`src/rtl/instruction_fetch_unit_pkg.sv`:
```
// Shared definitions for the instruction fetch unit and the processor's control unit:
// state encoding, special instruction words and the instruction field layout.
package instruction_fetch_unit_pkg;

    localparam int unsigned DEPTH = 256;
    localparam int unsigned AW    = 8;

    localparam logic [8:0] DEPTH_CNT = 9'd256;

    localparam logic [7:0] HALT_OP  = 8'hC0;
    localparam logic [7:0] NOP_WORD = 8'h00;

    typedef enum logic [1:0] {
        ST_IDLE = 2'd0,
        ST_LOAD = 2'd1,
        ST_RUN  = 2'd2,
        ST_HALT = 2'd3
    } state_e;

    // Field layout op[7:6], rs[5:4], rt[3:2], rd[1:0]; HALT_OP is a branch with offset 0.
    typedef struct packed {
        logic [1:0] op;
        logic [1:0] rs;
        logic [1:0] rt;
        logic [1:0] rd;
    } instr_t;

endpackage

```
`src/rtl/instruction_fetch_unit_program_memory.sv`:
```
// Program image store: one synchronous write port for the loader and one
// asynchronous read port so the processor sees its instruction in the same cycle.
module instruction_fetch_unit_program_memory
    import instruction_fetch_unit_pkg::*;
(
    input  logic          clk,
    input  logic          we,
    input  logic [AW-1:0] waddr,
    input  logic [7:0]    wdata,
    input  logic [AW-1:0] raddr,
    output logic [7:0]    rdata
);

    // Deliberately not reset; stale words beyond the image are never served.
    logic [7:0] mem_q [DEPTH];

    always_ff @(posedge clk) begin
        if (we) begin
            mem_q[waddr] <= wdata;
        end
    end

    assign rdata = mem_q[raddr];

endmodule

```
`src/rtl/instruction_fetch_unit.sv`:
```
// Instruction-side responder: loads a program image over a byte stream, holds the
// processor in reset while loading, serves instructions by PC and detects halt.
module instruction_fetch_unit
    import instruction_fetch_unit_pkg::*;
(
    input  logic        clk,
    input  logic        reset,
    input  logic        load_en,
    input  logic        load_valid,
    input  logic [7:0]  load_data,
    output logic        load_ready,
    input  logic [7:0]  pc,
    output logic [7:0]  instruction,
    output logic        cpu_reset,
    output logic [8:0]  load_count,
    output logic        halted,
    output logic [15:0] run_cycles,
    output state_e      dbg_state
);

    // Load handshake: a byte transfers on a clk edge where load_valid && load_ready;
    // load_ready depends only on registered state, never on load_valid.

    state_e        state_q, state_d;
    logic [AW-1:0] wr_ptr_q, wr_ptr_d;
    logic [8:0]    load_count_q, load_count_d;
    logic          halted_q, halted_d;
    logic [15:0]   run_cycles_q, run_cycles_d;

    logic          mem_we;
    logic [7:0]    mem_rdata;
    logic          in_image;
    logic          enter_load;

    instruction_fetch_unit_program_memory u_mem (
        .clk   (clk),
        .we    (mem_we),
        .waddr (wr_ptr_q),
        .wdata (load_data),
        .raddr (pc),
        .rdata (mem_rdata)
    );

    assign in_image = ({1'b0, pc} < load_count_q);

    always_comb begin
        state_d      = state_q;
        wr_ptr_d     = wr_ptr_q;
        load_count_d = load_count_q;
        halted_d     = halted_q;
        run_cycles_d = run_cycles_q;
        load_ready   = 1'b0;
        cpu_reset    = 1'b1;
        instruction  = NOP_WORD;
        mem_we       = 1'b0;
        enter_load   = 1'b0;

        case (state_q)
            ST_IDLE: begin
                enter_load = load_en;
            end
            ST_LOAD: begin
                load_ready = (load_count_q < DEPTH_CNT);
                if (load_valid && load_ready) begin
                    mem_we       = 1'b1;
                    wr_ptr_d     = wr_ptr_q + 8'd1;
                    load_count_d = load_count_q + 9'd1;
                end
                // A byte accepted in the exit cycle still counts toward a runnable image.
                if (!load_en) begin
                    state_d = (load_count_d != 9'd0) ? ST_RUN : ST_IDLE;
                end
            end
            ST_RUN: begin
                cpu_reset   = 1'b0;
                instruction = in_image ? mem_rdata : HALT_OP;
                if (run_cycles_q != 16'hFFFF) begin
                    run_cycles_d = run_cycles_q + 16'd1;
                end
                if (load_en) begin
                    enter_load = 1'b1;
                end else if (instruction == HALT_OP) begin
                    state_d  = ST_HALT;
                    halted_d = 1'b1;
                end
            end
            ST_HALT: begin
                cpu_reset   = 1'b0;
                instruction = HALT_OP;
                enter_load  = load_en;
            end
            default: begin
                state_d = ST_IDLE;
            end
        endcase

        if (enter_load) begin
            state_d      = ST_LOAD;
            wr_ptr_d     = '0;
            load_count_d = '0;
            run_cycles_d = '0;
            halted_d     = 1'b0;
        end
    end

    always_ff @(posedge clk or negedge reset) begin
        if (!reset) begin
            state_q      <= ST_IDLE;
            wr_ptr_q     <= '0;
            load_count_q <= '0;
            halted_q     <= 1'b0;
            run_cycles_q <= '0;
        end else begin
            state_q      <= state_d;
            wr_ptr_q     <= wr_ptr_d;
            load_count_q <= load_count_d;
            halted_q     <= halted_d;
            run_cycles_q <= run_cycles_d;
        end
    end

    assign load_count = load_count_q;
    assign halted     = halted_q;
    assign run_cycles = run_cycles_q;
    assign dbg_state  = state_q;

endmodule

```
`config.mk`:
```
export PLATFORM = ihp-sg13g2
export DESIGN_NAME = instruction_fetch_unit
export DESIGN_NICKNAME = d
export VERILOG_FILES = /design/src/rtl/instruction_fetch_unit_pkg.sv /design/src/rtl/instruction_fetch_unit_program_memory.sv /design/src/rtl/instruction_fetch_unit.sv
export SDC_FILE = /design/constraint.sdc
export NUM_CORES = 2
export LEC_CHECK = 0
export BUFFER_PORTS_ARGS = -buffer_cell sg13g2_buf_2
export CORE_ASPECT_RATIO = 0.8
export CORE_MARGIN = 24
export CORE_UTILIZATION = 30
export DETAILED_ROUTE_END_ITERATION = 10
export GPL_TIMING_DRIVEN = 0
export SETUP_SLACK_MARGIN = 0.3
export SKIP_CTS_REPAIR_TIMING = 1
export SLEW_MARGIN = 25
export SYNTH_ARGS = -nofsm -noshare
export SYNTH_HDL_FRONTEND = slang
export SYNTH_HIERARCHICAL = 1
export SYNTH_SLANG_ARGS = --single-unit
```
`constraint.sdc`:
```
create_clock -name clk -period 2.34 [get_ports clk]
set_clock_uncertainty 0.15 [all_clocks]
set_input_delay 0.468 -clock clk [delete_from_list [all_inputs] [get_ports clk]]
set_output_delay 0.468 -clock clk [all_outputs]
set_load 0.01 [all_outputs]
```
==> impl_metrics.env <==
export IMPL_synth_warning_count=4
export IMPL_maximum_number_of_pins_on_one_net_before_global_route_repair=9
export IMPL_dp_final_hpwl_mm=499.9
export IMPL_filler_cell_count=35110
export IMPL_hold_path_class="reg -> reg"
export IMPL_num_io_pins=58
export IMPL_switching_share_pct=17.48
export IMPL_setup_worst_path_class="in -> out"
export IMPL_power_mw=90.07
export IMPL_final_max_slew_viol_count=0
export IMPL_setup_viol_count_final=535
export IMPL_finish_utilization_pct=37.39
export IMPL_net_switching_power_mw=15.74
export IMPL_number_of_tapcells=0
export IMPL_period_share_pct=165.2
export IMPL_grt_ovfl_total=0
export IMPL_setup_worst_path_start_class="input port"
export IMPL_power_density_cell_area_nw_per_um2=399.7
export IMPL_global_route_usage_total_pct=11.52
export IMPL_netlist_cell_type_count=40
export IMPL_failed_checks="max-fanout violations, negative setup slack"
export IMPL_combinationalPowerShare_pct=6.8
export IMPL_syn_area_per_cell_sq_um=27.87
export IMPL_max_vdd_ir_drop_uv=13640
export IMPL_synthToLayoutAreaGrowth_pct=23.59
export IMPL_power_frac_seq_pct=54.5
export IMPL_synth_top_flop_cell="sg13g2_dfrbpq_1"
export IMPL_fp_dieArea_sq_um=685400
export IMPL_ffs_latches_synth=2084
export IMPL_metal4_usage_pct=1.682
export IMPL_clk_latency_ps=450
export IMPL_drive_gt1_share_pct=13.72
export IMPL_synthMuxAreaShare_pct=32.33
export IMPL_worst_setup_hold_path_clk_slew_ps=20
export IMPL_tritoncts_num_buffers=334
export IMPL_grt_pass1_vias=66620
export IMPL_grt_util_metal3_pct=20.90
export IMPL_mapped_cell_area_sq_um=182300
export IMPL_cap_viol_max_count=0
export IMPL_p_int_mw=74.30
export IMPL_finalHoldViolations=0
export IMPL_drv_fanout=2
export IMPL_cp_max_fo=8
export IMPL_antenna_left=0
export IMPL_portBuffers=49
export IMPL_core_sq_um=602600
export IMPL_grtUsagemetal2_pct=22.22
export IMPL_die_width_um=919.6
export IMPL_global_route_peak_usage_layer="Metal2"
export IMPL_achievable_frequency_mhz=258.7
export IMPL_run_status="finished, violations left"
export IMPL_synth_xor_area_share_pct=0.1274
export IMPL_critPathCaptureType="primary output"
export IMPL_cts_tree="built"
export IMPL_timing_worst_slew_pin_value_ps=825.1
export IMPL_relSlewSlack_pct=67.09
export IMPL_depth_of_the_cts_h_tree=6
export IMPL_clkSinkCount=2084
export IMPL_drcViolationCount=0
export IMPL_synth_compound_gate_area_share_pct=1.491
export IMPL_initial_antenna_violation_count=17
export IMPL_synth_seq_area_share_pct=56.00
export IMPL_leakage_nw=25410
export IMPL_start_util_pct=30.25
export IMPL_placement_setup_slack_ps=-4689
export IMPL_final_cells=9641
export IMPL_grt_pass1_wl_mm=807.6
export IMPL_numPlacedInstances=9074
export IMPL_gp_congestion=0.5701
export IMPL_clockRootBuffer="sg13g2_buf_16"
export IMPL_synth_simple_gate_area_share_pct=3.372
export IMPL_mapped_cells=6543
export IMPL_synth_comb_area_leader="multiplexers"
export IMPL_routed_wire_per_std_cell_um=66.46
export IMPL_crit_required_ps=1720
export IMPL_arrival_ps=3250
export IMPL_rows=183
export IMPL_die_y_um=745.3
export IMPL_cts_path_max_buffers=4
export IMPL_drt_total_wl_mm=640.7
export IMPL_num_nets_final=9619
export IMPL_via_per_inst=6.996
export IMPL_fin_ws_ps=-1525
export IMPL_route_vias_total=67450
export IMPL_clock_power_share_pct=38.7
export IMPL_finalWorstPathRequiredPeriod_ps=3865
export IMPL_synth_area_leader_cell="sg13g2_dfrbpq_1"
export IMPL_first_pass_iters=7
export IMPL_yosys_area_top_type_share_pct=56.00
export IMPL_synth_top_cells_by_area="sg13g2_dfrbpq_1, sg13g2_mux2_1, sg13g2_mux4_1, sg13g2_buf_4, sg13g2_buf_16"
export IMPL_grt_setup_unrepaired="yes"
export IMPL_dr_first_iter_drc_count=6907
==> sequential cells by signal, indices dropped and copies added, names as in the netlist <==
name and flops:
wr_ptr_q 8, run_cycles 16, halted 1, u_mem/mem_q 2048, dbg_state 2, load_count 9
==> placed cells by master, fill, tap and decap left out, types with 32 or more instances in the layout <==
master / synthesis / routed
sg13g2_buf_1: 255 / 639
sg13g2_nor2_2: 4 / 49
sg13g2_nor2_1: 281 / 236
sg13g2_o21ai_1: 76 / 76
sg13g2_a22oi_1: 94 / 94
sg13g2_buf_8: 106 / 232
sg13g2_nand3_1: 55 / 55
sg13g2_nand2b_1: 57 / 57
sg13g2_buf_16: 60 / 535
sg13g2_dfrbpq_1: 2084 / 2083
sg13g2_nand2_2: 21 / 34
sg13g2_a221oi_1: 32 / 32
sg13g2_buf_4: 310 / 285
sg13g2_buf_2: 55 / 136
sg13g2_mux4_1: 540 / 540
sg13g2_tiehi: 1 / 2048
sg13g2_a21oi_1: 53 / 40
sg13g2_nand2_1: 127 / 114
sg13g2_mux2_1: 2115 / 2114
==> worst max-delay path, cell delays in order <==
cell	delay, ps
sg13g2_buf_16	50
sg13g2_buf_16	70
sg13g2_buf_16	70
sg13g2_buf_16	80
sg13g2_buf_16	80
sg13g2_buf_16	100
sg13g2_buf_16	110
sg13g2_buf_4	270
sg13g2_mux4_1	200
sg13g2_a221oi_1	100
sg13g2_a22oi_1	430
sg13g2_nand3_1	350
sg13g2_nor4_2	360
sg13g2_or3_2	240
sg13g2_o21ai_1	70
sg13g2_nand2_1	50
sg13g2_buf_2	100
==> routing by layer <==
metal | share of wire (%) | routed length, um
Metal5 | 3.4 | 21770
Metal4 | 7.0 | 45000
Metal3 | 49 | 314300
Metal2 | 41 | 259600
==> synthesized netlist by cell type, drive strengths merged (12+ instances only) <==
master	count
and2	21
nand4	19
a221oi	32
inv	18
dfrbpq	2084
a21oi	53
or2	14
a22oi	94
nand2	148
nor2b	33
o21ai	76
nor3	39
buf	786
mux2	2115
and3	12
nand3	55
nand2b	57
mux4	540
nor4	25
nor2	285
==> layout make-up <==
cell class                 count  area, sq um  share of cell area (%)
tie                         2048        14860                   6.596
multi-input combinational   3654        68460                   30.38
antenna                        8        43.55                 0.01932
clock buffer                 369        16740                   7.428
sequential                  2084       102100                   45.31
timing repair buffer         673         9335                   4.143
buffer                       786        13690                   6.076
inverter                      18        105.2                 0.04670
clock inverter                 1        10.89                0.004831
==> power by group through the flow <==
stage / combinational (mW) / clock, mW / sequential (mW)
finish: 6.14 / 34.8 / 49.1
global route: 6.23 / 35.8 / 49.1
CTS: 5.49 / 34.4 / 49.1
detailed placement: 5.48 / 0 / 49.5
global placement: 4.83 / 0 / 49.5
floorplan: 2.93 / 0 / 49.4
==> path summary, 6_finish.rpt <==
path / startpoint / endpoint / slack, ps / cells past startpoint
worst max-delay path: pc[0] / instruction[6] / -1530 / 17
worst min-delay path: run_cycles[15] / run_cycles[15] / 160 / 2
worst max register to register: u_mem/mem_q[5][6] / dbg_state[0] / -490 / 12
worst min register to register: run_cycles[15] / run_cycles[15] / 160 / 2
max in group asynchronous: reset / run_cycles[10] / 1250 / 4
min in group asynchronous: reset / wr_ptr_q[7] / 220 / 2
==> per-stage QoR <==
stage / cell area [sq um] / hold slack, ps / TNS, ps
floorplan: 197300 / 146.8 / 0
global placement: 197700 / 145.9 / -522200
detailed placement: 201000 / 157.3 / -1207220
CTS: 217800 / -116.8 / -1304000
global route: 225300 / 88.43 / -164690
finish: 225300 / 160.4 / -121150
==> logic make-up after synthesis <==
kind of cell,after synthesis
other,1
buffers and inverters,804
flip-flops,2084
AO/OA/AOI/OAI,260
AND/OR/NAND/NOR,723
XOR/XNOR,16
multiplexers,2655
Note: power is estimated with default switching activity, not from simulation.
